`config.mk`:
```
export PLATFORM = asap7
export DESIGN_NAME = input_csr
export DESIGN_NICKNAME = d
export VERILOG_FILES = /design/src/rtl/input_csr.sv
export SDC_FILE = /design/constraint.sdc
export NUM_CORES = 1
export LEC_CHECK = 0
export BUFFER_PORTS_ARGS = -buffer_cell BUFx2_ASAP7_75t_R
export CAP_MARGIN = 20
export CORE_MARGIN = 1
export CORE_UTILIZATION = 51
export CORNER = BC
export CTS_BUF_LIST = BUFx2_ASAP7_75t_R BUFx4_ASAP7_75t_R BUFx8_ASAP7_75t_R
export DETAILED_ROUTE_END_ITERATION = 12
export GPL_TIMING_DRIVEN = 0
export PLACE_DENSITY = 0.95
export SETUP_SLACK_MARGIN = 20.0
export SYNTH_ARGS = -nofsm -noshare
export SYNTH_HDL_FRONTEND = slang
export SYNTH_SLANG_ARGS = --single-unit
```
`constraint.sdc`:
```
# times in ps, capacitances in fF
create_clock -name clk_i -period 330 [get_ports clk_i]
set_input_delay 16.5 -clock clk_i [delete_from_list [all_inputs] [get_ports clk_i]]
set_output_delay 16.5 -clock clk_i [all_outputs]
set_load 2 [all_outputs]
```
`src/rtl/input_csr.sv`:
```
// input_csr: CSR-mapped receive byte FIFO at address 0x0FE with async active-high reset.
// Define INPUT_CSR_OVF_EN to add the sticky overflow flag on read-data bit 1.
module input_csr #(
    parameter int DEPTH = 4
) (
    input  logic        clk_i,
    input  logic        reset_i,
    input  logic [11:0] cadr_i,
    output logic        cvalid_o,
    output logic [63:0] cdat_o,
    input  logic [63:0] cdat_i,
    input  logic        coe_i,
    input  logic        cwe_i,
    input  logic [7:0]  rx_dat_i,
    input  logic        rx_stb_i,
    output logic        rx_ack_o
);
    localparam int AW = $clog2(DEPTH);
    localparam logic [AW:0] FULL_COUNT = (AW+1)'(DEPTH);

    logic [7:0]    mem_q [DEPTH];
    logic [AW-1:0] wptr_q, wptr_d;
    logic [AW-1:0] rptr_q, rptr_d;
    logic [AW:0]   count_q, count_d;
    logic          full, avail, push, pop, flush, ovf;
    logic [7:0]    head;

    assign cvalid_o = (cadr_i == 12'h0FE);
    assign full     = (count_q == FULL_COUNT);
    assign avail    = (count_q != '0);
    assign head     = avail ? mem_q[rptr_q] : 8'h00;
    // Ack is masked by reset itself so it drops the moment reset asserts, not at the next edge.
    assign rx_ack_o = rx_stb_i & ~full & ~reset_i;
    assign push     = rx_ack_o;
    assign pop      = cvalid_o & coe_i & avail;
    assign flush    = cvalid_o & cwe_i & cdat_i[0];
    assign cdat_o   = cvalid_o ? {52'd0, avail, head, 1'b1, ovf, 1'b0} : 64'd0;

    // NOTE: every signal written in always_comb gets a default first, so no path infers a latch.
    always_comb begin
        wptr_d  = wptr_q;
        rptr_d  = rptr_q;
        count_d = count_q;
        if (flush) begin
            wptr_d  = '0;
            rptr_d  = '0;
            count_d = '0;
        end else begin
            if (push) wptr_d = wptr_q + 1'b1;
            if (pop)  rptr_d = rptr_q + 1'b1;
            count_d = count_q + (AW+1)'(push) - (AW+1)'(pop);
        end
    end

    // NOTE: state flops use non-blocking assignments so every flop samples pre-edge values.
    always_ff @(posedge clk_i or posedge reset_i) begin
        if (reset_i) begin
            wptr_q  <= '0;
            rptr_q  <= '0;
            count_q <= '0;
        end else begin
            wptr_q  <= wptr_d;
            rptr_q  <= rptr_d;
            count_q <= count_d;
        end
    end

    // NOTE: the byte array has no reset; count gates the head, so stale bytes are never visible.
    always_ff @(posedge clk_i) begin
        if (push && !flush) mem_q[wptr_q] <= rx_dat_i;
    end

`ifdef INPUT_CSR_OVF_EN
    logic ovf_q, ovf_d;
    logic unused_cdat;

    // Set beats a same-cycle clear so a refused byte is never silently forgotten.
    always_comb begin
        ovf_d = ovf_q;
        if (cvalid_o & cwe_i & cdat_i[1]) ovf_d = 1'b0;
        if (rx_stb_i & full)              ovf_d = 1'b1;
    end

    always_ff @(posedge clk_i or posedge reset_i) begin
        if (reset_i) ovf_q <= 1'b0;
        else         ovf_q <= ovf_d;
    end

    assign ovf         = ovf_q;
    assign unused_cdat = ^cdat_i[63:2];
`else
    logic unused_cdat;

    assign ovf         = 1'b0;
    assign unused_cdat = ^cdat_i[63:1];
`endif
endmodule

```
## After elaboration in Yosys (flattened, before gate mapping)

Memories as Yosys holds them, arrays and structs flattened.
Cells that the tools add are included.

| cells by class | value |
|---|---|
| bitwise logic cells | 8 |
| add/sub/neg operators | 4 |
| muxes and demuxes | 9 |
| equality and inequality tests | 2 |
| reduce and logical (&&, ||, !) cells | 5 |

Operators by type and width:

| cell | count |
|---|---|
| $eq 12x8->1 const B | 1 |
| $mux 12 | 1 |
| $mux 2 | 4 |
| $mux 8 | 1 |
| $and 1x1->1 | 6 |
| $add 2x1->2 const B | 2 |
| $reduce_bool 2->1 | 2 |
| $add 3x1->3 | 1 |
| $eq 3x3->1 const B | 1 |
| $mux 3 | 1 |
| $reduce_bool 3->1 | 1 |
| $sub 3x1->3 | 1 |
| $mux 1 | 2 |
| $not 1->1 | 2 |
| $logic_and 1x1->1 | 1 |
| $logic_not 1->1 | 1 |

| storage, ports and cells | value |
|---|---|
| memory bits (writable) | 32 |
| bits in registers | 7 |
| logic and storage cells | 32 |
| memories kept | 1 |
| bits of input ports | 89 |
| output and inout port bits | 66 |

Memory list:

| name | depth | width | rd ports | clocked after memory_dff | wr ports | RTL line | source |
|---|---|---|---|---|---|---|---|
| mem_q | 4 | 8 | 1 | 0 | 1 | 21 | `logic [7:0] mem_q [DEPTH];` |

## Longest topological paths before layout

Gate-level depths: netlist of the first run.

| depth | value |
|---|---|
| depth in word-level cells | 7 |
| gate-level depth with buffers | 10 |
| mapped depth without buffers | 9 |

## Least setup slack after synthesis of the first run

OpenSTA, ideal clock, no wires.

| path | value |
|---|---|
| path type | register to register |
| start | reg count_q[1] |
| end | reg count_q[2] |
| data required time | 315.4 ps |
| arrival | 211.2 ps |
| setup time | 14.6 ps |
| clock period less this slack | 225.8 ps |
| buffers on the path | 0 |
| stages on the path, launching flop included | 9 |
| slack | 104.2 ps |
| path through | DFFASRHQNx1 > NAND2x1 > OR2x2 > AND5x1 > INVx1 > FAx1 > XNOR2x2 > XNOR2x2 > AND2x2 |

| between the ends | value |
|---|---|
| word-level cells in the longest chain between the ends | 7 |

Ends and longest elaborated chain:

| item | RTL line | source |
|---|---|---|
| start, declared | 24 | `logic [AW:0] count_q, count_d;` |
| start signal, assigned | 64 | `count_q <= count_d;` |
| $eq 3x3->1 | 29 | `assign full = (count_q == FULL_COUNT);` |
| $not 1->1 | 33 | `assign rx_ack_o = rx_stb_i & ~full & ~reset_i;` |
| $and 1x1->1 (2 in a row) | 33 |  |
| $add 3x1->3 | 51 | `count_d = count_q + (AW+1)'(push) - (AW+1)'(pop);` |
| $sub 3x1->3 * | 51 |  |
| $mux 3 * | 44 | `if (flush) begin` |
| named net count_d[2] | 24 |  |

Mark *: on every way through the listed nets, which the timed path passes. The rest lies on a longest branch.
A chain may end at the register's enable or synchronous reset.

## Worst setup path in the final report of the first run

Ends and elaborated chain as after synthesis.

==> impl_metrics.py, run 1 <==
metrics = {
    "layout": {
        "leading_cell_type_in_the_layout_fill_and_taps_excluded": "BUFx2_ASAP7_75t_R",
        "finish.net_count": 500,
        "post_route_cells_drive_above_1_share_pct": 44.8,
        "commonest_cells_after_routing_fill_and_taps_aside": "114 x BUFx2_ASAP7_75t_R, 54 x TIELOx1_ASAP7_75t_R, 42 x INVx1_ASAP7_75t_R",
        "insertedDiodeCount": 0,
        "synthToLayoutAreaGrowth_pct": 24.2,
    },
    "global_routing": {
        "total_congestion_overflow_after_global_routing": 0,
        "grt_start_max_net_pins": 14,
        "gr-usage-all-layers_pct": 8.41,
        "grt_first_pass_wirelength_um": 1100,
        "first_global_vias": 2608,
    },
    "critical_path": {
        "critical_path.slowest_cell": "DFFASRHQNx1_ASAP7_75t_R",
        "worst_path_most_repeated_cell": "XNOR2x2_ASAP7_75t_R",
        "worst-path-max-fanout": 3,
        "timing.rr.end": "count_q[2]$_DFF_PP0_",
        "reg2reg_setup_slack_ps": 94,
        "timing.reg2reg.worst_path_depth": 8,
        "crit_type": "reg -> reg",
        "critical_path_required_ps": 360,
        "largest_stage_delay_on_the_critical_path_ps": 58,
        "worstPathArrival_ps": 266,
        "start_kind": "flop",
        "setup_crit_end_kind": "flop",
        "worstReg2RegStart": "count_q[1]$_DFF_PP0_",
        "path_cells": "NAND2x1 > OR2x2 > AND5x1 > INVx1 > FAx1 > XNOR2x2 > XNOR2x2 > AND2x2",
    },
    "synthesis": {
        "synth_compound_area_share_pct": 20.0,
        "yosys.area_share.adder_pct": 0.597,
        "synthCells": 298,
        "synthXorXnorAreaFrac_pct": 0.937,
        "synth_area_per_cell_um2": 0.115,
        "yosysWarningCount": 1,
        "area_leader_netlist": "DFFHQNx1_ASAP7_75t_R",
        "synthDominantCellAreaShare_pct": 27.3,
        "synth-seq-area-share_pct": 35.0,
        "post_synth_main_area_contributors": "DFFHQNx1_ASAP7_75t_R 27%, BUFx2_ASAP7_75t_R 13%, OA21x2_ASAP7_75t_R 9.5%",
        "postSynthRegisterBits": 39,
        "synth_comb_area_leader": "simple AND/OR/NAND/NOR gates",
        "synth_cell_types": 30,
        "syn-cell-area_um2": 34.2,
        "simple_gate_share_of_the_synthesized_area_pct": 21.9,
    },
    "clock_network": {
        "cts_max_path_buffers": 2,
        "cts_resized": 0,
        "tritoncts": "done",
        "cts.root.buffer_cell": "BUFx2_ASAP7_75t_R",
        "cts_htree_levels": 2,
        "clkTransAtPathRegs_ps": 28,
        "worst_skew_pair.late_latency_ps": 40,
        "cts_buf_count": 5,
        "cts_sinks": 39,
    },
    "die": {
        "floorplan.initialDensity_pct": 51.8,
        "die_width_um": 10.2,
        "floorplan.io_pins": 155,
        "fp.dieArea_um2": 104,
        "row_cnt": 30,
        "fp.coreArea_um2": 66.0,
        "floorplan.die.height_um": 10.2,
    },
    "route": {
        "drc": 0,
        "route.detailed.wl_per_inst_um": 1.47,
        "ant_nets": 0,
        "via_per_inst": 5.74,
        "drt-pass1-iter-count": 4,
        "drt_iter0_markers": 83,
        "totalWireLength_um": 692,
        "routed-via-count": 2705,
    },
    "hold_path": {
        "hold_start": "rx_dat_i[1]",
        "timing.hold.worst_endpoint": "mem_q[1][1]$_DFFE_PP_",
        "worst_hold_path.num_cells": 3,
        "hold_path_class": "in -> reg",
    },
    "timing": {
        "fmaxAchievable_mhz": 4230,
        "final.setup.tns_ps": 0,
        "report.final.slew_viol_count": 0,
        "relSlewSlack_pct": 77.6,
        "worstMarginPinSlew_ps": 71.8,
        "worst_setup_slack_final_ps": 93.8,
        "grt_setup_unrepaired": "false",
        "timing_hold_violations_final": 0,
        "number_of_failing_setup_endpoints_in_the_final_timing_report": 0,
        "finalCritPeriodShare_pct": 71.6,
        "timing.clock.skew_ps": 3.52,
        "fin_hold_ws_ps": 1.03,
        "timing.final.crit_period_ps": 236,
    },
    "status": {
        "status": "completed",
    },
    "placed_design": {
        "buffer_ports.inserted": 37,
        "gp_routability_congestion": 0.561,
        "hpwlAfterDp_um": 547,
        "preCtsSetupSlack_ps": 92.8,
    },
    "power": {
        "power_per_cell_area_nw_per_um2": 18700,
        "static_leakage_nw": 25.7,
        "irDropWorstVdd_v": 0.00398,
    },
    "flow_run": {
        "cap_viol_max_count": 0,
    },
}
report_power, final:
part	switching [mW]	internal (mW)	total [mW]
Sequential	0.0516	0.333	0.384
Combinational	0.143	0.176	0.319
Clock	0.0650	0.0260	0.0911
Total	0.260	0.535	0.794
synthesized netlist by cell type:
cell and number:
AND3x1_ASAP7_75t_R 13, NOR2x1_ASAP7_75t_R 3, OR4x1_ASAP7_75t_R 8, AND4x1_ASAP7_75t_R 5, BUFx3_ASAP7_75t_R 1, AND5x1_ASAP7_75t_R 2, TIELOx1_ASAP7_75t_R 1, AOI21x1_ASAP7_75t_R 2
BUFx6f_ASAP7_75t_R 3, INVx2_ASAP7_75t_R 1, OA211x2_ASAP7_75t_R 18, BUFx12f_ASAP7_75t_R 1, OR2x2_ASAP7_75t_R 3, TIEHIx1_ASAP7_75t_R 1, INVx1_ASAP7_75t_R 42, NOR2x2_ASAP7_75t_R 1
OAI21x1_ASAP7_75t_R 2, AO21x1_ASAP7_75t_R 9, XNOR2x2_ASAP7_75t_R 2, OA21x2_ASAP7_75t_R 32, NAND2x1_ASAP7_75t_R 19, AO31x2_ASAP7_75t_R 1, BUFx2_ASAP7_75t_R 63, FAx1_ASAP7_75t_R 1
NAND3x1_ASAP7_75t_R 3, AND2x2_ASAP7_75t_R 3, OR3x1_ASAP7_75t_R 18, DFFASRHQNx1_ASAP7_75t_R 7, NAND2x2_ASAP7_75t_R 1, DFFHQNx1_ASAP7_75t_R 32
state kept, by name (all words and copies together) (netlist names):
| name | count |
|---|---|
| mem_q | 32 |
| rptr_q | 2 |
| count_q | 3 |
| wptr_q | 2 |
critical path: cells and delay by family, from the launching register on:
kind	cells	cell delay (ps)
simple gates	4	85
flops	1	58
xor+xnor	2	48
fa+ha+maj	1	21
buf+inv	1	13
through the flow:
step | utilization, % | std cells | instance area (µm²) | power, mW
final | 64.3 | 471 | 42.5 | 0.794
after detailed placement | 62.5 | 454 | 41.2 | 0.704
after global placement | 62.5 | 454 | 41.2 | 0.697
after global routing | 64.3 | 471 | 42.5 | 0.816
after CTS | 64.1 | 469 | 42.4 | 0.791
after floorplan | - | 357 | 36.8 | 0.669
routing by layer:
layer,up-vias,wire length (µm),share of wire (%),global-route usage [%]
M7,-,0,0,0
M6,0,0,0,0
M5,0,40,5.8,3.44
M4,53,105,15,4.44
M3,239,329,48,17.4
M2,1323,216,31,15.8
M1,1090,-,-,-
logic make-up (layout without fill, tap and decap cells):
| kind of cell | Yosys count | in the layout |
|---|---|---|
| other | 2 | 61 |
| XOR/XNOR | 2 | 2 |
| flip-flops | 39 | 39 |
| buffers and inverters | 111 | 165 |
| adder cells (fa/ha/maj) | 1 | 1 |
| AO/OA/AOI/OAI | 64 | 64 |
| AND/OR/NAND/NOR | 79 | 79 |
worst max-delay path by stage:
stage | cells past startpoint | to | slack, ps | startpoint
2_1_floorplan | 8 | count_q[2]$_DFF_PP0_ | 104 | count_q[1]$_DFF_PP0_
3_3_place_gp | 10 | count_q[2]$_DFF_PP0_ | 95 | cadr_i[5]
3_5_place_dp | 10 | count_q[2]$_DFF_PP0_ | 93 | cadr_i[5]
4_1_cts | 8 | count_q[2]$_DFF_PP0_ | 93 | count_q[1]$_DFF_PP0_
5_1_grt | 8 | count_q[2]$_DFF_PP0_ | 86 | count_q[1]$_DFF_PP0_
6_report | 8 | count_q[2]$_DFF_PP0_ | 94 | count_q[1]$_DFF_PP0_
what timing repair did:
item	in CTS	in global routing
hold buffers	7	2
hold endpoints to repair	11	2
setup buffers	0	0
final cells by class:
cell class	count	area, µm²
Buffer	68	5.38
Clock buffer	5	0.365
Clock inverter	3	0.233
Fill cell	361	23.5
Inverter	43	1.90
Multi-Input combinational cell	146	14.9
Sequential cell	39	12.0
Tap cell	60	1.75
Tie cell	61	2.67
Timing Repair Buffer	46	3.35
Power figures use the tool's default switching activity.
==> run 2, diff against run 1 <==
--- a/config.mk
+++ b/config.mk
@@ -8,12 +8,12 @@
 export BUFFER_PORTS_ARGS = -buffer_cell BUFx2_ASAP7_75t_R
 export CAP_MARGIN = 20
 export CORE_MARGIN = 1
-export CORE_UTILIZATION = 51
+export CORE_UTILIZATION = 42
 export CORNER = BC
 export CTS_BUF_LIST = BUFx2_ASAP7_75t_R BUFx4_ASAP7_75t_R BUFx8_ASAP7_75t_R
 export DETAILED_ROUTE_END_ITERATION = 12
 export GPL_TIMING_DRIVEN = 0
-export PLACE_DENSITY = 0.95
+export PLACE_DENSITY = 0.89
 export SETUP_SLACK_MARGIN = 20.0
 export SYNTH_ARGS = -nofsm -noshare
 export SYNTH_HDL_FRONTEND = slang
==> constraint.sdc (replaced) <==
# times in ps, capacitances in fF
create_clock -name clk_i -period 215 [get_ports clk_i]
set_input_delay 10.75 -clock clk_i [delete_from_list [all_inputs] [get_ports clk_i]]
set_output_delay 10.75 -clock clk_i [all_outputs]
set_load 2 [all_outputs]
==> run 2 against run 1 <==
Against the previous run:
- core utilization is 8.8 points lower
- flip-flop and latch count unchanged
- highest routed layer unchanged
- sequential power rose by 52%
- largest cell class unchanged
- critical path type unchanged
==> impl_metrics.py, run 2 (same netlist as run 1, synthesis figures left out) <==
metrics = {
    "power": {
        "power_per_cell_area_nw_per_um2": 28300,
        "power_mw": 1.26,
        "power.clock.fraction_pct": 11.2,
        "power_switching_share_pct": 32.9,
        "power.sequential.fraction_pct": 46.4,
        "internal_power_mw": 0.843,
        "comb_power_share_pct": 42.4,
        "irDropWorstVdd_v": 0.00722,
        "switching_power_mw": 0.413,
        "static_leakage_nw": 27.5,
    },
    "timing": {
        "report.final.slew_viol_count": 0,
        "final.setup.tns_ps": 0,
        "number_of_failing_setup_endpoints_in_the_final_timing_report": 0,
        "timing.clock.skew_ps": 4.09,
        "worstMarginPinSlew_ps": 48.8,
        "fmaxAchievable_mhz": 4700,
        "worst_setup_slack_final_ps": 2.28,
        "grt_setup_unrepaired": "true",
        "relSlewSlack_pct": 84.7,
        "fin_hold_ws_ps": 1.97,
        "finalCritPeriodShare_pct": 98.9,
        "timing.final.crit_period_ps": 213,
        "timing_hold_violations_final": 0,
    },
    "clock_network": {
        "cts_buf_count": 5,
        "cts_htree_levels": 2,
        "cts.root.buffer_cell": "BUFx2_ASAP7_75t_R",
        "cts_sinks": 39,
        "clkTransAtPathRegs_ps": 30,
        "worst_skew_pair.late_latency_ps": 41,
        "tritoncts": "done",
        "cts_max_path_buffers": 2,
    },
    "layout": {
        "multiInputGateArea_um2": 15.4,
        "leading_cell_type_in_the_layout_fill_and_taps_excluded": "BUFx2_ASAP7_75t_R",
        "finish.net_count": 512,
        "final_cells": 489,
        "synthToLayoutAreaGrowth_pct": 29.7,
        "max_reg_flops": 32,
        "largest-register": "mem_q",
        "reg.largest.list": "mem_q: 32 flops, count_q: 3 flops",
        "insertedDiodeCount": 0,
        "post_route_cells_drive_above_1_share_pct": 47.8,
        "post-route-util_pct": 55.6,
        "ff_latch_area_um2": 12.0,
        "commonest_cells_after_routing_fill_and_taps_aside": "113 x BUFx2_ASAP7_75t_R, 54 x TIELOx1_ASAP7_75t_R, 40 x INVx1_ASAP7_75t_R",
        "finish.instance_area_um2": 44.4,
        "filler_cell_count": 432,
    },
    "placed_design": {
        "gp_routability_congestion": 0.565,
        "preCtsSetupSlack_ps": -14.9,
        "hpwlAfterDp_um": 556,
        "dp_cells": 460,
        "placed_cell_area_um2": 41.6,
        "buffer_ports.inserted": 37,
    },
    "critical_path": {
        "timing.reg2reg.worst_path_depth": 9,
        "start_kind": "flop",
        "worstPathArrival_ps": 244,
        "worst-path-max-fanout": 3,
        "crit_type": "reg -> reg",
        "critical_path_required_ps": 246,
        "setup_crit_end_kind": "flop",
    },
    "global_routing": {
        "grt_first_pass_wirelength_um": 1150,
        "gr-usage-all-layers_pct": 7.22,
        "first_global_vias": 2653,
        "grt_start_max_net_pins": 14,
        "total_congestion_overflow_after_global_routing": 0,
    },
    "route": {
        "ant_nets": 0,
        "routed-via-count": 2701,
        "drc": 0,
        "via_per_inst": 5.52,
        "totalWireLength_um": 716,
        "drt_iter0_markers": 93,
        "route.detailed.wl_per_inst_um": 1.46,
        "drt-pass1-iter-count": 3,
    },
    "die": {
        "floorplan.io_pins": 155,
        "fp.dieArea_um2": 122,
        "row_cnt": 33,
        "fp.coreArea_um2": 79.9,
        "die_width_um": 11.0,
        "floorplan.die.height_um": 11.0,
        "floorplan.initialDensity_pct": 42.8,
    },
    "flow_run": {
        "cap_viol_max_count": 0,
    },
    "status": {
        "status": "completed",
    },
    "hold_path": {
        "hold_path_class": "in -> async",
    },
}
## run 2: cell count changes in the layout (fill, tap and decap cells not counted), sizes merged
cell  previous run  this run
INV             46        47
BUF            119       130
## run 2: per-layer routing
metal	routed length [µm]	global-route usage (%)	part of all wire [%]
M7	0	0	0
M6	0	0	0
M5	35	3.14	4.9
M4	110	3.88	15
M3	329	13.6	46
M2	241	14.9	34
## run 2: critical path, cell delays in order (launching register included)
cell and delay [ps]:
DFFASRHQNx1_ASAP7_75t_R 49, NAND2x1_ASAP7_75t_R 15, OR2x2_ASAP7_75t_R 19, AND5x2_ASAP7_75t_R 26, OAI21x1_ASAP7_75t_R 11, INVx2_ASAP7_75t_R 9, FAx1_ASAP7_75t_R 14, XNOR2x2_ASAP7_75t_R 24
XNOR2x2_ASAP7_75t_R 20, AND2x2_ASAP7_75t_R 14
## run 2: power groups by stage
stage	Clock [mW]	Combinational, mW	Sequential, mW
4_1_cts	0.142	0.505	0.584
5_1_grt	0.148	0.559	0.590
2_1_floorplan	0	0.436	0.594
3_3_place_gp	0	0.474	0.599
6_report	0.141	0.532	0.583
3_5_place_dp	0	0.480	0.602
## run 2: cell type report
cell class,count,share of cell area [%]
buffer,68,12.5
clock buffer,5,0.821
clock inverter,3,0.525
inverter,43,4.37
multi-input combinational,146,34.6
sequential,39,27.0
tap,66,4.33
tie,61,6.01
timing repair buffer,57,9.66
timing repair inverter,1,0.131
## run 2: what timing repair did
action | 4_1_cts | 5_1_grt
setup buffers | 3 | 5
resized for setup | 8 | 6
endpoints found under the setup margin | 35 | 35
hold endpoints to repair | 27 | 1
pin swaps | 7 | 1
gates cloned | 1 | 0
hold buffers | 11 | 1
## run 2: worst paths after layout
kind                                          to                  start  slack, ps
max in group asynchronous  wptr_q[1]$_DFFE_PP0P_                reset_i        196
min                         count_q[2]$_DFF_PP0_                reset_i          2
min reg2reg                mem_q[2][3]$_DFFE_PP_  mem_q[2][3]$_DFFE_PP_         47
min in group clk_i         mem_q[1][3]$_DFFE_PP_            rx_dat_i[3]          5
max reg2reg                 count_q[2]$_DFF_PP0_   count_q[0]$_DFF_PP0_          2
max                         count_q[2]$_DFF_PP0_   count_q[0]$_DFF_PP0_          2
==> run 3, diff against run 2 <==
--- a/config.mk
+++ b/config.mk
@@ -5,15 +5,17 @@
 export SDC_FILE = /design/constraint.sdc
 export NUM_CORES = 1
 export LEC_CHECK = 0
+export ABC_AREA = 1
 export BUFFER_PORTS_ARGS = -buffer_cell BUFx2_ASAP7_75t_R
 export CAP_MARGIN = 20
 export CORE_MARGIN = 1
-export CORE_UTILIZATION = 42
+export CORE_UTILIZATION = 44
 export CORNER = BC
 export CTS_BUF_LIST = BUFx2_ASAP7_75t_R BUFx4_ASAP7_75t_R BUFx8_ASAP7_75t_R
+export CTS_CLUSTER_SIZE = 30
 export DETAILED_ROUTE_END_ITERATION = 12
 export GPL_TIMING_DRIVEN = 0
-export PLACE_DENSITY = 0.89
+export PLACE_DENSITY = 0.9
 export SETUP_SLACK_MARGIN = 20.0
 export SYNTH_ARGS = -nofsm -noshare
 export SYNTH_HDL_FRONTEND = slang
==> run 3 against run 2 <==
Against the previous run:
- the run now ends with negative hold slack unresolved
- routed wire length is 9.8% higher
- sequential share of layout area is 4.2 points lower
- global-route usage hardly changed
- highest routed layer unchanged
- critical path type unchanged
- critical endpoint unchanged
- clock skew is 0.89 ps lower
- die area is 7.7% higher
- maximum frequency is 1.0% higher
==> impl_metrics.py, run 3 <==
metrics = {
    "status": {
        "status": "complete, but fails checks",
        "failed_checks": "negative hold slack",
    },
    "die": {
        "floorplan.die.height_um": 11.4,
        "floorplan.io_pins": 155,
        "fp.coreArea_um2": 86.3,
        "fp.dieArea_um2": 131,
        "die_width_um": 11.4,
        "row_cnt": 34,
        "floorplan.initialDensity_pct": 45.5,
    },
    "synthesis": {
        "postSynthRegisterBits": 39,
        "syn-cell-area_um2": 39.2,
        "yosys-top-cells-count": "60 x BUFx2_ASAP7_75t_R, 54 x INVx1_ASAP7_75t_R, 41 x OA21x2_ASAP7_75t_R",
        "async_sr_flop_fraction_pct": 17.9,
        "synthFlopType": "DFFHQNx1_ASAP7_75t_R",
        "synthCells": 338,
        "synth_area_per_cell_um2": 0.116,
        "post_synth_main_area_contributors": "DFFHQNx1_ASAP7_75t_R 24%, BUFx2_ASAP7_75t_R 11%, OAI21x1_ASAP7_75t_R 11%",
        "synth-seq-area-share_pct": 30.5,
        "synth_cell_types": 28,
        "synthDominantCellAreaShare_pct": 23.8,
        "area_leader_netlist": "DFFHQNx1_ASAP7_75t_R",
        "synthMostInstantiatedCell": "BUFx2_ASAP7_75t_R",
        "yosysWarningCount": 1,
    },
    "clock_network": {
        "cts_htree_levels": 2,
        "worst_skew_pair.late_latency_ps": 40,
        "cts_buf_count": 5,
        "clkTransAtPathRegs_ps": 32,
        "cts_max_path_buffers": 2,
        "cts.root.buffer_cell": "BUFx2_ASAP7_75t_R",
        "tritoncts": "done",
        "cts_sinks": 39,
    },
    "route": {
        "drc": 0,
        "ant_nets": 0,
        "drt-pass1-iter-count": 4,
        "totalWireLength_um": 786,
        "drt_iter0_markers": 14,
        "routed-via-count": 2920,
        "via_per_inst": 5.33,
        "route.detailed.wl_per_inst_um": 1.43,
    },
    "placed_design": {
        "gp_routability_congestion": 0.525,
        "buffer_ports.inserted": 37,
        "hpwlAfterDp_um": 567,
        "placed_cell_area_um2": 46.6,
    },
    "timing": {
        "fin_hold_ws_ps": -0.346,
        "timing.clock.skew_ps": 3.21,
        "fmaxAchievable_mhz": 4750,
        "worstMarginPinSlew_ps": 50.6,
        "finalCritPeriodShare_pct": 98.0,
        "number_of_failing_setup_endpoints_in_the_final_timing_report": 0,
        "final.setup.tns_ps": 0,
        "relSlewSlack_pct": 84.2,
        "timing_hold_violations_final": 1,
        "grt_setup_unrepaired": "true",
        "report.final.slew_viol_count": 0,
        "timing.final.crit_period_ps": 211,
    },
    "critical_path": {
        "worstPathArrival_ps": 240,
        "critPathTopFamily": "flip-flops",
        "setup_crit_end_kind": "flop",
        "start_kind": "flop",
        "largest_stage_delay_on_the_critical_path_ps": 54,
        "worstReg2RegStart": "count_q[0]$_DFF_PP0_",
        "path_cells": "NAND2x2 > NOR2x2 > NOR3x2 > BUFx6f > AOI21x1 > OA21x2 > FAx1 > XNOR2x2 > NOR2x1",
        "critical_path_required_ps": 245,
        "critical_path.slowest_cell": "DFFASRHQNx1_ASAP7_75t_R",
        "crit_buf_inv": 1,
        "worst-path-max-fanout": 5,
        "reg2reg_setup_slack_ps": 4,
        "timing.rr.end": "count_q[2]$_DFF_PP0_",
        "crit_type": "reg -> reg",
        "timing.reg2reg.worst_path_depth": 9,
    },
    "layout": {
        "reg.largest.list": "mem_q: 32 flops, count_q: 3 flops",
        "leading_cell_type_in_the_layout_fill_and_taps_excluded": "BUFx2_ASAP7_75t_R",
        "finish.net_count": 569,
        "insertedDiodeCount": 0,
        "commonest_cells_after_routing_fill_and_taps_aside": "105 x BUFx2_ASAP7_75t_R, 54 x TIELOx1_ASAP7_75t_R, 53 x INVx1_ASAP7_75t_R",
        "max_reg_flops": 32,
        "synthToLayoutAreaGrowth_pct": 34.2,
        "post_route_cells_drive_above_1_share_pct": 51.0,
        "largest-register": "mem_q",
        "finish.instance_area_um2": 52.6,
    },
    "global_routing": {
        "grt_first_pass_wirelength_um": 1250,
        "first_global_vias": 2880,
        "gr-usage-all-layers_pct": 7.18,
        "total_congestion_overflow_after_global_routing": 0,
        "grt_start_max_net_pins": 14,
    },
    "power": {
        "power_switching_share_pct": 39.2,
        "static_leakage_nw": 36.5,
        "switching_power_mw": 0.587,
        "power_per_cell_area_nw_per_um2": 28400,
        "comb_power_share_pct": 53.5,
        "power.clock.fraction_pct": 9.4,
        "internal_power_mw": 0.909,
        "power.sequential.fraction_pct": 37.2,
        "irDropWorstVdd_v": 0.00884,
    },
    "hold_path": {
        "worst_hold_path.num_cells": 4,
        "hold_path_class": "in -> reg",
        "timing.hold.worst_endpoint": "mem_q[2][1]$_DFFE_PP_",
        "hold_start": "rx_dat_i[1]",
    },
    "flow_run": {
        "cap_viol_max_count": 0,
    },
}
run 3: cell types whose count changed in the layout (fill, tap and decap cells not counted), moves of 13 or more:
cell | previous run | this run
OA211x2_ASAP7_75t_R | 18 | 0
OAI21x1_ASAP7_75t_R | 2 | 37
NAND2x2_ASAP7_75t_R | 1 | 37
NOR2x1_ASAP7_75t_R | 2 | 17
OR3x1_ASAP7_75t_R | 18 | 0
INVx1_ASAP7_75t_R | 40 | 53
run 3: through the flow:
step / utilization (%) / worst slack (ps) / std cells / power, mW / hold slack (ps)
5_1_grt: 61.0 / 0.290 / 548 / 1.55 / -0.369
4_1_cts: 59.4 / 7.14 / 541 / 1.45 / 0.900
3_5_place_dp: 54.1 / -6.68 / 502 / 1.22 / 22.3
6_report: 61.0 / 4.38 / 548 / 1.50 / -0.346
3_3_place_gp: 54.1 / -4.52 / 502 / 1.20 / 22.2
2_1_floorplan: - / 1.30 / 397 / 1.16 / 8.19
run 3: per-layer routing:
metal	wire length, µm	part of all wire, %	track usage [%]	up-vias
M1	-	-	-	1203
M2	261	33	14.0	1466
M3	404	51	15.4	195
M4	82	10	3.22	56
M5	38	4.8	2.27	0
M6	0	0	0	0
M7	0	0	0	-
run 3: kinds of logic (layout without fill, tap and decap cells):
group | Yosys count | in the layout | share of synthesized area [%]
other cells | 2 | 61 | 0.223
compound gates | 84 | 84 | 23.3
buf+inv | 120 | 203 | 20.2
xor+xnor | 3 | 3 | 1.23
simple gates | 89 | 89 | 24.0
fa+ha+maj | 1 | 1 | 0.520
flops | 39 | 39 | 30.5
run 3: final cells by class:
type | count | area (µm²)
Tap cell | 68 | 1.98
Tie cell | 61 | 2.67
Multi-Input combinational cell | 177 | 20.9
Fill cell | 427 | 33.6
Timing Repair Buffer | 75 | 6.36
Clock buffer | 5 | 0.365
Sequential cell | 39 | 12.0
Clock inverter | 3 | 0.233
Inverter | 56 | 2.51
Buffer | 64 | 5.66
run 3: worst reg2reg max path: cells and delay by family (launching register included):
family                     cells  stage delay [ps]
adders and majority gates      1               17
xor gates and xnor gates       1               28
buffers and inverters          1               17
AOI/OAI and AO/OA              2               30
DFF                            1               54
and+or+nand+nor                4               55
run 3: repair_timing:
action	CTS	global route
endpoints found under the hold margin	42	0
resized for setup	27	17
setup buffers	18	4
hold buffers	11	0
gates cloned	2	3
pin swaps	6	16
endpoints found under the setup margin	44	45
run 3: power groups by stage:
stage                     clock [mW]  sequential, mW  combinational (mW)
final                          0.140           0.556               0.800
after floorplan                    0           0.571               0.591
after detailed placement           0           0.577               0.640
after global placement             0           0.574               0.628
after global routing           0.148           0.563               0.835
after CTS                      0.140           0.556               0.753
run 3: worst max-delay path by stage:
stage | start | end | slack [ps] | cells after the start
3_3_place_gp | count_q[0]$_DFF_PP0_ | count_q[2]$_DFF_PP0_ | -5 | 9
6_report | count_q[0]$_DFF_PP0_ | count_q[2]$_DFF_PP0_ | 4 | 9
4_1_cts | count_q[1]$_DFF_PP0_ | count_q[2]$_DFF_PP0_ | 7 | 9
3_5_place_dp | count_q[0]$_DFF_PP0_ | count_q[2]$_DFF_PP0_ | -7 | 9
5_1_grt | count_q[0]$_DFF_PP0_ | count_q[2]$_DFF_PP0_ | 0.3 | 9
2_1_floorplan | count_q[1]$_DFF_PP0_ | count_q[2]$_DFF_PP0_ | 1 | 9
